### src/rtl/seq_frame_tx.sv
// Serial frame transmitter: sync header, MSB-first payload, optional parity, idle-low gap.
// Optional parity bit after the payload is enabled by defining TX_PARITY_EN.
module seq_frame_tx #(
  parameter int                DATA_W   = 8,
  parameter int                SYNC_W   = 4,
  parameter logic [SYNC_W-1:0] SYNC_PAT = 4'b1011,
  parameter int                GAP_CYC  = 2
) (
  input  logic              i_clk,
  input  logic              i_rst,
  input  logic [DATA_W-1:0] i_din,
  input  logic              i_valid,
  output logic              o_ready,
  output logic              o_out,
  output logic              o_frame,
  output logic              o_done
);

  localparam int MAX_SD  = (SYNC_W > DATA_W) ? SYNC_W : DATA_W;
  localparam int MAX_LEN = (MAX_SD > GAP_CYC) ? MAX_SD : GAP_CYC;
  localparam int CNT_W   = $clog2(MAX_LEN + 1);

  generate
    if (GAP_CYC < 1) begin : g_bad_gap
      $error("seq_frame_tx: GAP_CYC must be at least 1");
    end
    if (DATA_W < 1 || DATA_W > 32) begin : g_bad_width
      $error("seq_frame_tx: DATA_W must be in 1..32");
    end
  endgenerate

  typedef enum logic [2:0] {
    S_IDLE,
    S_SYNC,
    S_DATA,
`ifdef TX_PARITY_EN
    S_PAR,
`endif
    S_GAP
  } state_t;

  state_t              r_state;
  state_t              w_state_nxt;
  logic [CNT_W-1:0]    r_cnt;
  logic [CNT_W-1:0]    w_cnt_nxt;
  logic [DATA_W-1:0]   r_shift;
  logic [DATA_W-1:0]   w_shift_nxt;
  logic                r_par;
  logic                w_par_nxt;
  logic                r_ready;
  logic                r_out;
  logic                r_frame;
  logic                r_done;
  logic                w_ready_nxt;
  logic                w_out_nxt;
  logic                w_frame_nxt;
  logic                w_done_nxt;
  logic                w_sync_bit;

  // Outputs are registered, so they are derived from the next state; r_cnt counts down the cycles left.
  always_comb begin
    w_state_nxt = r_state;
    w_cnt_nxt   = r_cnt - CNT_W'(1);
    w_shift_nxt = r_shift;
    w_par_nxt   = r_par;

    case (r_state)
      S_IDLE: begin
        w_cnt_nxt = r_cnt;
        if (i_valid && r_ready) begin
          w_state_nxt = S_SYNC;
          w_cnt_nxt   = CNT_W'(SYNC_W - 1);
          w_shift_nxt = i_din;
          w_par_nxt   = ^i_din;
        end
      end
      S_SYNC: begin
        if (r_cnt == '0) begin
          w_state_nxt = S_DATA;
          w_cnt_nxt   = CNT_W'(DATA_W - 1);
        end
      end
      S_DATA: begin
        if (r_cnt == '0) begin
`ifdef TX_PARITY_EN
          w_state_nxt = S_PAR;
          w_cnt_nxt   = '0;
`else
          w_state_nxt = S_GAP;
          w_cnt_nxt   = CNT_W'(GAP_CYC - 1);
`endif
        end
      end
`ifdef TX_PARITY_EN
      S_PAR: begin
        w_state_nxt = S_GAP;
        w_cnt_nxt   = CNT_W'(GAP_CYC - 1);
      end
`endif
      S_GAP: begin
        if (r_cnt == '0) begin
          w_state_nxt = S_IDLE;
          w_cnt_nxt   = '0;
        end
      end
      default: begin
        w_state_nxt = S_IDLE;
        w_cnt_nxt   = '0;
      end
    endcase

    w_sync_bit  = |(SYNC_PAT & (SYNC_W'(1) << w_cnt_nxt));
    w_out_nxt   = 1'b0;
    w_frame_nxt = 1'b0;
    w_done_nxt  = 1'b0;
    w_ready_nxt = (w_state_nxt == S_IDLE);

    // The payload bit goes out from the shift MSB, and the register shifts as that bit is emitted.
    case (w_state_nxt)
      S_SYNC: begin
        w_out_nxt   = w_sync_bit;
        w_frame_nxt = 1'b1;
      end
      S_DATA: begin
        w_out_nxt   = w_shift_nxt[DATA_W-1];
        w_shift_nxt = w_shift_nxt << 1;
        w_frame_nxt = 1'b1;
      end
`ifdef TX_PARITY_EN
      S_PAR: begin
        w_out_nxt   = w_par_nxt;
        w_frame_nxt = 1'b1;
      end
`endif
      S_GAP: begin
        w_done_nxt = (r_state != S_GAP);
      end
      default: begin
        w_out_nxt = 1'b0;
      end
    endcase
  end

  always_ff @(posedge i_clk) begin
    if (i_rst) begin
      r_state <= S_IDLE;
      r_cnt   <= '0;
      r_shift <= '0;
      r_par   <= 1'b0;
      r_ready <= 1'b1;
      r_out   <= 1'b0;
      r_frame <= 1'b0;
      r_done  <= 1'b0;
    end else begin
      r_state <= w_state_nxt;
      r_cnt   <= w_cnt_nxt;
      r_shift <= w_shift_nxt;
      r_par   <= w_par_nxt;
      r_ready <= w_ready_nxt;
      r_out   <= w_out_nxt;
      r_frame <= w_frame_nxt;
      r_done  <= w_done_nxt;
    end
  end

  assign o_ready = r_ready;
  assign o_out   = r_out;
  assign o_frame = r_frame;
  assign o_done  = r_done;

endmodule
### config.mk
export PLATFORM = asap7
export DESIGN_NAME = seq_frame_tx
export DESIGN_NICKNAME = d
export VERILOG_FILES = /design/src/rtl/seq_frame_tx.sv
export SDC_FILE = /design/constraint.sdc
export NUM_CORES = 1
export LEC_CHECK = 0
export BUFFER_PORTS_ARGS = -buffer_cell BUFx2_ASAP7_75t_R
export CELL_PAD_IN_SITES_DETAIL_PLACEMENT = 1
export CELL_PAD_IN_SITES_GLOBAL_PLACEMENT = 1
export CORE_ASPECT_RATIO = 1.75
export CORE_MARGIN = 1.2
export CORE_UTILIZATION = 47
export CORNER = TC
export DETAILED_ROUTE_END_ITERATION = 7
export MAX_ROUTING_LAYER = M5
export PLACE_DENSITY = 0.93
export SETUP_SLACK_MARGIN = 5.0
export SLEW_MARGIN = 20
export SYNTH_ARGS = -nofsm -noshare
export SYNTH_HDL_FRONTEND = slang
export SYNTH_SLANG_ARGS = --single-unit
### constraint.sdc
# times in ps, capacitances in fF
create_clock -name i_clk -period 706 [get_ports i_clk]
set_clock_uncertainty 15 [all_clocks]
set_input_delay 35.3 -clock i_clk [delete_from_list [all_inputs] [get_ports i_clk]]
set_output_delay 35.3 -clock i_clk [all_outputs]
set_load 10 [all_outputs]
Word level (Yosys, flattened, before mapping). Index checks and enable logic that the tools add are counted.

Bits in registers: 19. Input port bits: 11.

Add/sub/neg operators: 1. Equal/unequal tests: 7. Shift-type cells: 1. Muxes and demuxes: 15. Bitwise gates (word level): 1. Reductions and logical operators: 8.

Operator list (count): 8-bit two-way mux (3); 4-bit two-way mux (4); 4-bit one-hot mux with 4 select lines (1); 3-bit by 2-bit == test with 1-bit output (second input constant) (4); 3-bit two-way mux (4); 3-bit one-hot mux with 4 select lines (1); 3-bit by 1-bit == test with 1-bit output (second input constant) (2); 3-bit zero test (2); 2-bit OR reduction (3); 4-bit zero test (1); 1-bit by 4-bit << shifter with 4-bit output (first input constant) (1); 4-bit by 1-bit subtractor with 4-bit output (second input constant) (1); 3-bit by 2-bit inequality test with 1-bit output (second input constant) (1); 3-bit OR reduction (1); 1-bit one-hot mux with 2 select lines (1); 1-bit logical AND (1); 1-bit two-way mux (1); 1-bit NOT (1).

Longest topological paths before layout. Gate-level depths: netlist of run 1.

Depth in word-level cells: 6. Gate-level depth with buffers: 7. Mapped depth without buffers: 5.

Worst setup path before layout of run 1. No wires, ideal clock.

Kind: register -> register. From: register r_state[1]. To: register r_shift[1]. Setup time: 20.3 ps. Arrival time: 237.5 ps. Data required time: 670.7 ps. Slack: 433.2 ps. Stages on the path, launching flop included: 8. Buffers on the path: 2. Cell sequence: DFFHQNx1 -> NAND2x1 -> OR3x1 -> BUFx3 -> BUFx3 -> NAND2x1 -> OA21x2 -> OA211x2.

Word-level cells in the longest chain between the ends: 4.

RTL lines: start: declaration (RTL line 42) `state_t r_state;`; start signal: assignment (RTL line 155) `r_state <= w_state_nxt;`; 3-bit by 2-bit == test with 1-bit output (tied with other cells) (RTL line 67) `case (r_state)`; 3-bit one-hot mux with 4 select lines (RTL line 67); 3-bit by 2-bit == test with 1-bit output (RTL line 119) `case (w_state_nxt)`; 8-bit two-way mux * (RTL line 119); end signal: assignment (RTL line 157) `r_shift <= w_shift_nxt;`; end: declaration (RTL line 46) `logic [DATA_W-1:0] r_shift;`.

Mark *: on every way between the ends. The rest lies on a longest branch, timed or not. A chain may end at the register's enable or synchronous reset.

Worst setup path in the final report of run 1.
From: register r_state[0]. To: register r_shift[4].

The elaborated chain is that of the path after synthesis.

==> qor_table.md, run 1 <==
| Step | Result | This run |
|---|---|---|
| place | Number of buffers added on ports | 14 |
| clocking | TritonCTS clock tree | built |
| die | Initial core utilization | 0.506 |
| global routing | Overall Global Routing Usage | 0.0692 |
| clocking | Clock latency reported for the late side of the worst-skew pair | 45 ps |
| die | Total core area | 27.0 um2 |
| global routing | Total overflow reported by the global router | 0 |
| critical path | Category of the most critical setup path | flip-flop to flip-flop |
| final layout | Fraction of layout cells with a size suffix above 1 | 0.363 |
| global routing | Pin count of the biggest net entering global routing | 18 |
| yosys | Sequential share of the synthesized area | 0.384 |
| sta | Period Utilization, post-route | 0.436 |
| clocking | Total number of H-tree levels | 1 |
| sta | Achievable frequency | 3250 MHz |
| yosys | Flop and latch count out of synthesis | 18 |
| die | Number of cell rows | 25 |
| final layout | # nets final | 136 |
| place | Placement-stage cell area | 15.9 um2 |
| sta | Setup Viol. Count Final | 0 |
| outcome | Outcome | finished clean |
| route | Post-Route WL | 252 um |
| sta | Max Transition Viols Final | 0 |
| route | Length of routed wiring on M2 | 80 um |
| global routing | Number of global-route vias before repair | 1046 |
| route | Ratio of routed vias to standard cells | 5.70 |
| final layout | Final instance area | 16.3 um2 |
| sta | Unrepaired setup endpoints after global routing | no |
| clocking | CTS root buf | BUFx2_ASAP7_75t_R |
| die | Overall die height | 9.53 um |
| clocking | Clk buf depth | 2 |
| yosys | Share of flip-flops with an asynchronous set or reset after synthesis | 0 |
| yosys | Mean cell area of the mapped netlist | 0.126 um2 |
| yosys | Most used standard cell by instance count after synthesis | DFFHQNx1_ASAP7_75t_R |
| critical path | Crit path launch type | flip-flop |
| sta | Setup TNS after final layout | 0 ps |
| critical path | Cell count of the worst reg-to-reg path | 5 |
| critical path | Required arrival time at the worst endpoint | 724 ps |
| yosys | Number of cells produced by synthesis | 108 |
| route | DRC violation total after the first TritonRoute iteration | 19 |
| sta | Transition time at the pin with the least slew margin | 140 ps |
| clocking | Clk sinks | 18 |
| final layout | Diode count | 0 |
| power and ir drop | Lkg Pwr | 12.3 nW |
| hold path | Number of stages on the worst hold path | 3 |
| global routing | Global-route wire length before repair | 428 um |
| route | Top layer in use | M5 |
| route | Routed length per placed instance | 1.45 um |
| sta | Minimum clock period | 308 ps |
| clocking | Inserted Clock Buffers | 3 |
| route | Sum of M3 wire segment lengths after detailed routing | 146 um |
| run | Maxcap violations | 0 |
| yosys | Dominant register cell in the synthesized netlist | DFFHQNx1_ASAP7_75t_R |
| route | Residual DRC count | 0 |
| clocking | Clock transition at the register clock pins on the worst setup and hold paths after CTS | 32 ps |
| critical path | Maximum fanout count along the critical path | 17 |
| yosys | Count of different cell masters after synthesis | 25 |
| die | Number of ports placed on the die boundary | 15 |
| yosys | Count of yosys warnings during synthesis | 1 |
| hold path | Type of the most critical hold path | input port to flip-flop |
| sta | Rel. slew slack | 0.563 |
| yosys | Dominant cell type by area after synthesis | DFFHQNx1_ASAP7_75t_R |
| yosys | Area share of the largest cell type after synthesis | 0.384 |
| power and ir drop | Worst IR Drop VDD | 0.00230 V |
| critical path | Crit path arrival time | 326 ps |
| final layout | Layout area overhead | 19.3% |
| die | Die Footprint | 61.7 um2 |
| place | DP Wirelength | 211 um |
| yosys | Leading cell types by total area after synthesis | DFFHQNx1_ASAP7_75t_R (38%), NAND2x1_ASAP7_75t_R (10%), OA211x2_ASAP7_75t_R (6.8%) |
| sta | Count of endpoints failing hold in the final timing report | 0 |
| route | Via Count | 991 |
| yosys | Cell area after synthesis | 13.7 um2 |
| route | Number of iterations in the first detailed-routing pass | 2 |
| route | Post-detailed-route count of antenna-violating nets | 0 |
| critical path | Kind of capture point of the worst setup path | flip-flop |
| route | M4 Routed Length | 10 um |
| yosys | Syn_nets | 119 |
| die | Horizontal extent of the die | 6.48 um |
| place | Routability cong. | 0.504 |
| yosys | Most used standard cells in the synthesized netlist | DFFHQNx1_ASAP7_75t_R (18), NAND2x1_ASAP7_75t_R (16), INVx1_ASAP7_75t_R (14), OA211x2_ASAP7_75t_R (8), AO21x1_ASAP7_75t_R (6) |
| power and ir drop | Power per cell area | 10700 nW/um2 |
placed cells by master (no fill, tap or decap), drive strengths merged:
cell	n
DFFHQN	18
AND5	1
BUF	19
AO221	1
AO21	6
AND4	3
AO32	2
XNOR2	2
NOR2	2
AOI211	3
OAI21	3
NAND2	16
OA211	8
OR3	5
OR4	1
INV	14
OA21	4
OR2	4
AND3	4
NOR3	1
AND2	5
AOI21	2
routing by layer:
metal,vias to the layer above,GRT usage
M3,35,0.134
M2,541,0.0842
M7,-,-
M1,405,-
M5,0,0.0234
M4,10,0.0123
M6,0,-
logic make-up after synthesis:
family | Yosys count | share of synthesized area
AOI/OAI and AO/OA | 29 | 0.245
xor gates and xnor gates | 2 | 0.0235
buffers and inverters | 17 | 0.0630
DFF | 18 | 0.384
and+or+nand+nor | 42 | 0.284
worst max-delay path, stage by stage (launching register included):
cell and delay, ps:
DFFHQNx1_ASAP7_75t_R 77, NAND2x1_ASAP7_75t_R 36, OR3x1_ASAP7_75t_R 78, OR2x2_ASAP7_75t_R 42, AO21x1_ASAP7_75t_R 18, OA211x2_ASAP7_75t_R 26
registers in the layout, indices dropped and copies added (netlist names):
signal / cells
r_shift: 8
r_cnt: 4
r_state: 2
o_done: 1
o_frame: 1
o_out: 1
o_ready: 1
metrics by stage:
stage	power (mW)	hold slack (ps)	instances	setup slack, ps	util
floorplan	0.150	43.7	108	433	-
global placement	0.159	48.2	169	402	0.589
detailed placement	0.160	48.8	169	397	0.589
CTS	0.176	12.4	174	396	0.604
global route	0.182	11.5	174	386	0.604
finish	0.175	11.9	174	398	0.604
power breakdown:
part           leakage, nW  switching [mW]  internal (mW)
logic                 7.91          0.0525         0.0450
registers             4.05          0.0111         0.0503
clock network        0.341         0.00924        0.00698
total                 12.3          0.0728          0.102
final cells by class:
cell class | instances | area (um2)
clock buffers | 4 | 0.335
fillers | 230 | 10.7
inverters | 14 | 0.612
multi-input cells | 73 | 7.55
flip-flops and latches | 18 | 5.25
well taps | 50 | 1.46
repair buffers | 15 | 1.09
worst paths after layout:
kind / from / to / slack, ps
max: r_state[0] / r_shift[4] / 398
min: i_rst / r_cnt[0] / 12
max reg2reg: r_state[0] / r_shift[4] / 398
min reg2reg: r_shift[6] / r_shift[7] / 48
repair_timing:
item                      CTS  global route
hold endpoints to repair    5             0
hold buffers                1             0
setup buffers               0             0
gates resized for setup     0             0
Note: power is estimated with default switching activity, not from simulation.
==> run 2, diff against run 1 <==
--- a/config.mk
+++ b/config.mk
@@ -5,16 +5,17 @@
 export SDC_FILE = /design/constraint.sdc
 export NUM_CORES = 1
 export LEC_CHECK = 0
+export ABC_AREA = 1
 export BUFFER_PORTS_ARGS = -buffer_cell BUFx2_ASAP7_75t_R
 export CELL_PAD_IN_SITES_DETAIL_PLACEMENT = 1
 export CELL_PAD_IN_SITES_GLOBAL_PLACEMENT = 1
 export CORE_ASPECT_RATIO = 1.75
 export CORE_MARGIN = 1.2
-export CORE_UTILIZATION = 47
+export CORE_UTILIZATION = 40
 export CORNER = TC
 export DETAILED_ROUTE_END_ITERATION = 7
 export MAX_ROUTING_LAYER = M5
-export PLACE_DENSITY = 0.93
+export PLACE_DENSITY = 0.84
 export SETUP_SLACK_MARGIN = 5.0
 export SLEW_MARGIN = 20
 export SYNTH_ARGS = -nofsm -noshare
==> constraint.sdc (replaced) <==
# times in ps, capacitances in fF
create_clock -name i_clk -period 250 [get_ports i_clk]
set_clock_uncertainty 15 [all_clocks]
set_input_delay 12.5 -clock i_clk [delete_from_list [all_inputs] [get_ports i_clk]]
set_output_delay 12.5 -clock i_clk [all_outputs]
set_load 10 [all_outputs]
==> run 2 against run 1 <==
Effect of this change: register-to-register slack got worse by 410 ps; total power grew to 4.1 times the previous value; clock-buffer cell count stayed put; critical path depth up 3; synthesized area rose by 14%; hold slack lost 10 ps; synthesized cell count rose by 16%; wire length rose by 36%; the run now ends with negative setup slack unresolved; via count up 18%; non-clock buffer count up 38; global-route usage grew 1.1 points.
==> qor_table.md, run 2 <==
| Step | Result | This run |
|---|---|---|
| outcome | Outcome | complete, but fails checks |
| outcome | Violated checks | negative setup slack |
| power and ir drop | Power per cell area | 32700 nW/um2 |
| yosys | Share of flip-flops with an asynchronous set or reset after synthesis | 0 |
| final layout | Register bank with the most flops | r_shift |
| power and ir drop | Clock network power share | 0.065 |
| clocking | TritonCTS clock tree | built |
| die | Overall die height | 10.7 um |
| hold path | Type of the most critical hold path | input port to flip-flop |
| die | Die Footprint | 76.0 um2 |
| yosys | Syn_nets | 136 |
| clocking | Inserted Clock Buffers | 3 |
| route | DRC violation total after the first TritonRoute iteration | 8 |
| global routing | Number of global-route vias before repair | 1254 |
| yosys | Count of yosys warnings during synthesis | 1 |
| final layout | Top library cells by usage in the layout, fill and taps aside | BUFx3_ASAP7_75t_R (28), BUFx2_ASAP7_75t_R (26), NOR2x1_ASAP7_75t_R (19), DFFHQNx1_ASAP7_75t_R (18), NAND2x1_ASAP7_75t_R (15) |
| critical path | Maximum fanout count along the critical path | 7 |
| power and ir drop | Internal power | 0.397 mW |
| die | Initial core utilization | 0.416 |
| clocking | Clock transition at the register clock pins on the worst setup and hold paths after CTS | 32 ps |
| clocking | Total number of H-tree levels | 1 |
| sta | Unrepaired setup endpoints after global routing | yes |
| critical path | Crit path arrival time | 280 ps |
| place | DP Wirelength | 270 um |
| critical path | Required arrival time at the worst endpoint | 268 ps |
| clocking | CTS root buf | BUFx2_ASAP7_75t_R |
| sta | Minimum clock period | 262 ps |
| power and ir drop | Switching part of the total | 0.452 |
| final layout | Flip-flop count of the largest register, all copies and words added | 8 |
| sta | Count of endpoints failing hold in the final timing report | 0 |
| power and ir drop | Worst IR Drop VDD | 0.00896 V |
| route | Via Count | 1167 |
| critical path | Category of the most critical setup path | flip-flop to flip-flop |
| place | Routability cong. | 0.541 |
| clocking | Clk buf depth | 2 |
| global routing | Total overflow reported by the global router | 0 |
| sta | Rel. slew slack | 0.620 |
| global routing | Pin count of the biggest net entering global routing | 12 |
| route | Routed length per placed instance | 1.43 um |
| critical path | Crit path launch type | flip-flop |
| route | Ratio of routed vias to standard cells | 4.86 |
| final layout | # nets final | 192 |
| yosys | Count of different cell masters after synthesis | 19 |
| yosys | Area share of the largest cell type after synthesis | 0.336 |
| power and ir drop | Sequential cell fraction of total power | 0.222 |
| power and ir drop | Psw | 0.328 mW |
| final layout | Diode count | 0 |
| route | Post-Route WL | 342 um |
| yosys | Number of cells produced by synthesis | 125 |
| final layout | Largest registers ranked by flip-flop count | r_shift (8), r_cnt (4), r_state (2) |
| global routing | Global-route wire length before repair | 577 um |
| route | Residual DRC count | 0 |
| yosys | Dominant register cell in the synthesized netlist | DFFHQNx1_ASAP7_75t_R |
| yosys | Sequential share of the synthesized area | 0.336 |
| critical path | Cell count of the worst reg-to-reg path | 8 |
| yosys | Most used standard cell by instance count after synthesis | NOR2x1_ASAP7_75t_R |
| yosys | Mean cell area of the mapped netlist | 0.125 um2 |
| yosys | Flop and latch count out of synthesis | 18 |
| yosys | Leading cell types by total area after synthesis | DFFHQNx1_ASAP7_75t_R (34%), NOR2x1_ASAP7_75t_R (11%), OAI21x1_ASAP7_75t_R (9.7%) |
| die | Horizontal extent of the die | 7.13 um |
| route | Number of iterations in the first detailed-routing pass | 2 |
| final layout | Layout area overhead | 41.6% |
| clocking | Clock latency reported for the late side of the worst-skew pair | 46 ps |
| final layout | Most common cell after layout, fill and taps aside | BUFx3_ASAP7_75t_R |
| critical path | Kind of capture point of the worst setup path | flip-flop |
| final layout | Share of the core filled with cells in the final layout | 0.588 |
| yosys | Dominant cell type by area after synthesis | DFFHQNx1_ASAP7_75t_R |
| global routing | Overall Global Routing Usage | 0.0799 |
| power and ir drop | Lkg Pwr | 18.8 nW |
| die | Total core area | 37.6 um2 |
| final layout | Fraction of layout cells with a size suffix above 1 | 0.494 |
| sta | Setup slack after layout | -12.3 ps |
| route | Post-detailed-route count of antenna-violating nets | 0 |
| hold path | Number of stages on the worst hold path | 4 |
| critical path | Reg-to-reg setup timing slack | -12 ps |
| die | Number of cell rows | 30 |
| sta | Achievable frequency | 3810 MHz |
| die | Number of ports placed on the die boundary | 15 |
| sta | Max Transition Viols Final | 0 |
| sta | Period Utilization, post-route | 1.05 |
| run | Maxcap violations | 0 |
| yosys | Most used standard cells in the synthesized netlist | NOR2x1_ASAP7_75t_R (19), DFFHQNx1_ASAP7_75t_R (18), NAND2x1_ASAP7_75t_R (15), INVx1_ASAP7_75t_R (14), OAI21x1_ASAP7_75t_R (13) |
| power and ir drop | Post-layout total power | 0.724 mW |
| clocking | Clk sinks | 18 |
| sta | Setup Viol. Count Final | 8 |
| place | Number of buffers added on ports | 14 |
| power and ir drop | Combinational group share of total power | 0.713 |
| place | Placement Setup Slack | -17.1 ps |
| yosys | Cell area after synthesis | 15.6 um2 |
| sta | Transition time at the pin with the least slew margin | 122 ps |
## run 2: cell count changes after synthesis, moves of 3 or more
cell                  delta
AOI211x1_ASAP7_75t_R     -3
AOI21x1_ASAP7_75t_R      +4
OR2x2_ASAP7_75t_R        -4
NAND2x2_ASAP7_75t_R      +3
OR3x1_ASAP7_75t_R        -3
AND3x1_ASAP7_75t_R       -3
OAI21x1_ASAP7_75t_R     +10
NOR2x2_ASAP7_75t_R       +8
OA21x2_ASAP7_75t_R       +5
NOR2x1_ASAP7_75t_R      +17
OA211x2_ASAP7_75t_R      -8
## run 2: timing repair
| item | in CTS | in global routing |
|---|---|---|
| pin swaps | 11 | 2 |
| gates cloned | 2 | 0 |
| gates resized for setup | 4 | 0 |
| setup endpoints to repair | 10 | 10 |
| hold buffers | 9 | 0 |
| setup buffers | 4 | 3 |
| endpoints found under the hold margin | 13 | 0 |
## run 2: power by group through the flow
| stage | logic [mW] | registers [mW] | clock network [mW] |
|---|---|---|---|
| detailed placement | 0.482 | 0.166 | 0 |
| global placement | 0.473 | 0.165 | 0 |
| global route | 0.538 | 0.163 | 0.0498 |
| finish | 0.516 | 0.161 | 0.0467 |
| floorplan | 0.354 | 0.170 | 0 |
| CTS | 0.509 | 0.161 | 0.0467 |
## run 2: worst paths after layout
kind | startpoint | endpoint
setup / recovery | r_cnt[1] | r_shift[6]
hold / removal | i_din[7] | r_shift[7]
hold reg to reg | r_shift[0] | r_shift[0]
setup reg to reg | r_cnt[1] | r_shift[6]
## run 2: cells by family after synthesis
group | count (synthesis) | synth area share
xor+xnor | 2 | 0.0205
simple gates | 54 | 0.355
flops | 18 | 0.336
buf+inv | 19 | 0.0653
compound gates | 32 | 0.223
## run 2: cell type report
type                    count  area, um2
flip-flops and latches     18       5.25
fillers                   304       15.5
clock buffers               4      0.335
well taps                  60       1.75
multi-input cells          89       9.56
inverters                  16      0.816
repair buffers             53       4.42
## run 2: routing by layer
| metal | wire (um) | global-route usage | up-vias |
|---|---|---|---|
| M1 | - | - | 502 |
| M2 | 103 | 0.0963 | 627 |
| M3 | 216 | 0.159 | 28 |
| M4 | 12 | 0.0155 | 10 |
| M5 | 10 | 0.0189 | 0 |
| M6 | 0 | - | 0 |
| M7 | 0 | - | - |
## run 2: critical path, stage by stage (launching register included)
cell and delay, ps:
DFFHQNx1_ASAP7_75t_R 69, BUFx3_ASAP7_75t_R 26, AND2x4_ASAP7_75t_R 19, AO21x1_ASAP7_75t_R 21, AND3x4_ASAP7_75t_R 31, NAND2x2_ASAP7_75t_R 19, INVx6_ASAP7_75t_R 17, NOR2x1_ASAP7_75t_R 17
NOR2x2_ASAP7_75t_R 13
## run 2: stage by stage
step	instances	setup TNS (ps)	hold slack (ps)	area (um2)
2_1_floorplan	125	-279	23.8	15.6
3_3_place_gp	220	-75.5	28.6	20.4
3_5_place_dp	220	-115	29.0	20.4
4_1_cts	238	-54.0	1.23	22.0
5_1_grt	240	-131	0.535	22.1
6_report	240	-66.0	1.65	22.1
==> run 3, diff against run 2 <==
==> constraint.sdc (replaced) <==
# times in ps, capacitances in fF
create_clock -name i_clk -period 220 [get_ports i_clk]
set_clock_uncertainty 15 [all_clocks]
set_input_delay 11 -clock i_clk [delete_from_list [all_inputs] [get_ports i_clk]]
set_output_delay 11 -clock i_clk [all_outputs]
set_load 10 [all_outputs]
==> run 3 against run 2 <==
Effect of this change: the run still ends with negative setup slack unresolved; critical endpoint is now r_shift[4]; non-clock buffer count increased by 6; global-route usage decreased by 0.12 points; worst setup slack got worse by 28 ps; register-to-register slack got worse by 28 ps; sequential share of layout area decreased by 0.93 points; cell count increased by 2.5%; largest cell class unchanged.
==> qor_table.md, run 3 (synthesized netlist as in run 2, its figures left out) <==
| Step | Result | This run |
|---|---|---|
| outcome | Outcome | complete, but fails checks |
| outcome | Violated checks | negative setup slack |
| clocking | Clk buf depth | 2 |
| final layout | Most common cell after layout, fill and taps aside | BUFx3_ASAP7_75t_R |
| global routing | Pin count of the biggest net entering global routing | 18 |
| route | Post-detailed-route count of antenna-violating nets | 0 |
| sta | Period Utilization, post-route | 1.18 |
| power and ir drop | Combinational group share of total power | 0.728 |
| final layout | Area used by sequential logic in the layout | 5.25 um2 |
| critical path | Critical path's slowest cell | DFFHQNx1_ASAP7_75t_R |
| final layout | # nets final | 198 |
| hold path | Hold Crit Start | i_din[0] |
| power and ir drop | Post-layout total power | 0.867 mW |
| place | Placement-stage cell area | 20.7 um2 |
| global routing | Number of global-route vias before repair | 1299 |
| place | Routability cong. | 0.502 |
| route | Via Count | 1176 |
| power and ir drop | Clock network power share | 0.061 |
| sta | Rel. slew slack | 0.630 |
| die | Overall die height | 10.7 um |
| final layout | Flip-flop count of the largest register, all copies and words added | 8 |
| critical path | Worst R2R End | r_shift[4] |
| power and ir drop | Switching part of the total | 0.440 |
| hold path | Type of the most critical hold path | input port to flip-flop |
| critical path | Ordered cell list for the critical path | NAND2x2 -> NOR2x2 -> BUFx6f -> AOI21x1 -> INVx3 -> NAND2x2 -> INVx6 -> NOR2x1 -> NOR2x2 |
| critical path | Kind of capture point of the worst setup path | flip-flop |
| sta | Setup slack after layout | -40.6 ps |
| critical path | Slowest cell delay on critical path | 66 ps |
| critical path | Reg2reg start | r_cnt[0] |
| die | Number of cell rows | 30 |
| global routing | Total overflow reported by the global router | 0 |
| route | Ratio of routed vias to standard cells | 4.78 |
| die | Number of ports placed on the die boundary | 15 |
| global routing | Global-route wire length before repair | 575 um |
| power and ir drop | Internal power | 0.485 mW |
| clocking | CTS root buf | BUFx2_ASAP7_75t_R |
| final layout | Top library cells by usage in the layout, fill and taps aside | BUFx3_ASAP7_75t_R (28), BUFx2_ASAP7_75t_R (27), NOR2x1_ASAP7_75t_R (18), DFFHQNx1_ASAP7_75t_R (18) |
| place | Number of placed instances with taps included | 223 |
| final layout | Multi-input logic area | 9.68 um2 |
| critical path | Reg-to-reg setup timing slack | -41 ps |
| place | DP Wirelength | 264 um |
| sta | Minimum clock period | 261 ps |
| final layout | Fraction of layout cells with a size suffix above 1 | 0.516 |
| place | Placement Setup Slack | -48.1 ps |
| sta | Achievable frequency | 3840 MHz |
| route | Residual DRC count | 0 |
| place | Number of buffers added on ports | 14 |
| final layout | Share of the core filled with cells in the final layout | 0.612 |
| global routing | Overall Global Routing Usage | 0.0788 |
| power and ir drop | Power per cell area | 37600 nW/um2 |
| hold path | Number of stages on the worst hold path | 4 |
| sta | Unrepaired setup endpoints after global routing | yes |
| clocking | Clock transition at the register clock pins on the worst setup and hold paths after CTS | 31 ps |
| sta | Count of endpoints failing hold in the final timing report | 0 |
| final layout | Largest registers ranked by flip-flop count | r_shift (8), r_cnt (4), r_state (2) |
| critical path | Required arrival time at the worst endpoint | 249 ps |
| final layout | Count of non-filler cells in the finished layout | 246 |
| die | Die Footprint | 76.0 um2 |
| clocking | Total number of H-tree levels | 1 |
| die | Initial core utilization | 0.416 |
| route | Number of iterations in the first detailed-routing pass | 2 |
| critical path | Category of the most critical setup path | flip-flop to flip-flop |
| final layout | Register bank with the most flops | r_shift |
| power and ir drop | Sequential cell fraction of total power | 0.211 |
| critical path | Crit path launch type | flip-flop |
| clocking | Clk sinks | 18 |
| power and ir drop | Lkg Pwr | 20.4 nW |
| sta | Setup TNS after final layout | -418 ps |
| sta | Transition time at the pin with the least slew margin | 118 ps |
| route | Routed length per placed instance | 1.37 um |
| critical path | Maximum fanout count along the critical path | 7 |
| critical path | Cell count of the worst reg-to-reg path | 9 |
| die | Horizontal extent of the die | 7.13 um |
| final layout | Final instance area | 23.0 um2 |
| die | Total core area | 37.6 um2 |
| power and ir drop | Psw | 0.381 mW |
| sta | Max Transition Viols Final | 0 |
| hold path | Hold path endpoint | r_shift[0] |
| clocking | TritonCTS clock tree | built |
| final layout | Layout area overhead | 47.4% |
| route | DRC violation total after the first TritonRoute iteration | 2 |
| clocking | Inserted Clock Buffers | 3 |
| power and ir drop | Worst IR Drop VDD | 0.0117 V |
| final layout | Diode count | 0 |
| final layout | Filler cell count | 304 |
| sta | Final-layout worst hold slack | 6.10 ps |
| critical path | Crit path arrival time | 290 ps |
| route | Post-Route WL | 336 um |
| sta | Setup Viol. Count Final | 15 |
| clocking | Clock latency reported for the late side of the worst-skew pair | 46 ps |
| run | Maxcap violations | 0 |
==> run 3: changes by cell type in the layout (fill, tap and decap cells not counted), sizes merged <==
cell,previous run,this run
BUF,57,63
==> run 3: worst max-delay path by stage <==
| stage | from | end | depth (start not counted) |
|---|---|---|---|
| 6_report | r_cnt[0] | r_shift[4] | 9 |
| 5_1_grt | r_cnt[0] | r_shift[7] | 9 |
| 4_1_cts | r_cnt[0] | r_shift[4] | 9 |
| 3_5_place_dp | r_cnt[0] | r_shift[3] | 8 |
| 3_3_place_gp | r_cnt[1] | r_shift[1] | 8 |
| 2_1_floorplan | r_cnt[0] | r_shift[7] | 9 |
==> run 3: timing repair <==
| action | 4_1_cts | 5_1_grt |
|---|---|---|
| pin swaps | 9 | 12 |
| endpoints found under the hold margin | 14 | 0 |
| hold buffers | 10 | 0 |
| setup endpoints to repair | 16 | 17 |
| gates cloned | 1 | 0 |
| resized for setup | 7 | 3 |
| setup buffers | 7 | 4 |
==> run 3: cell type report <==
class | count | share of cell area
multi-input cells | 89 | 0.420
repair buffers | 59 | 0.227
flip-flops and latches | 18 | 0.228
inverters | 16 | 0.0348
clock buffers | 4 | 0.0146
well taps | 60 | 0.0759
==> run 3: per-layer routing <==
layer  routed length (um)  track usage
M2                    101       0.0995
M3                    214        0.153
M4                      9       0.0127
M5                     10       0.0206
M6                      0            -
M7                      0            -
==> run 3: critical path, delay by kind of cell (launching register included) <==
| family | cells | cell delay (ps) |
|---|---|---|
| and+or+nand+nor | 5 | 102 |
| DFF | 1 | 66 |
| buffers and inverters | 3 | 55 |
| AOI/OAI and AO/OA | 1 | 18 |
==> run 3: power by group through the flow <==
stage	Clock, mW	Sequential, mW	Combinational, mW
5_1_grt	0.0554	0.185	0.660
4_1_cts	0.0534	0.183	0.605
6_report	0.0528	0.183	0.631
3_5_place_dp	0	0.188	0.556
3_3_place_gp	0	0.187	0.545
2_1_floorplan	0	0.193	0.402
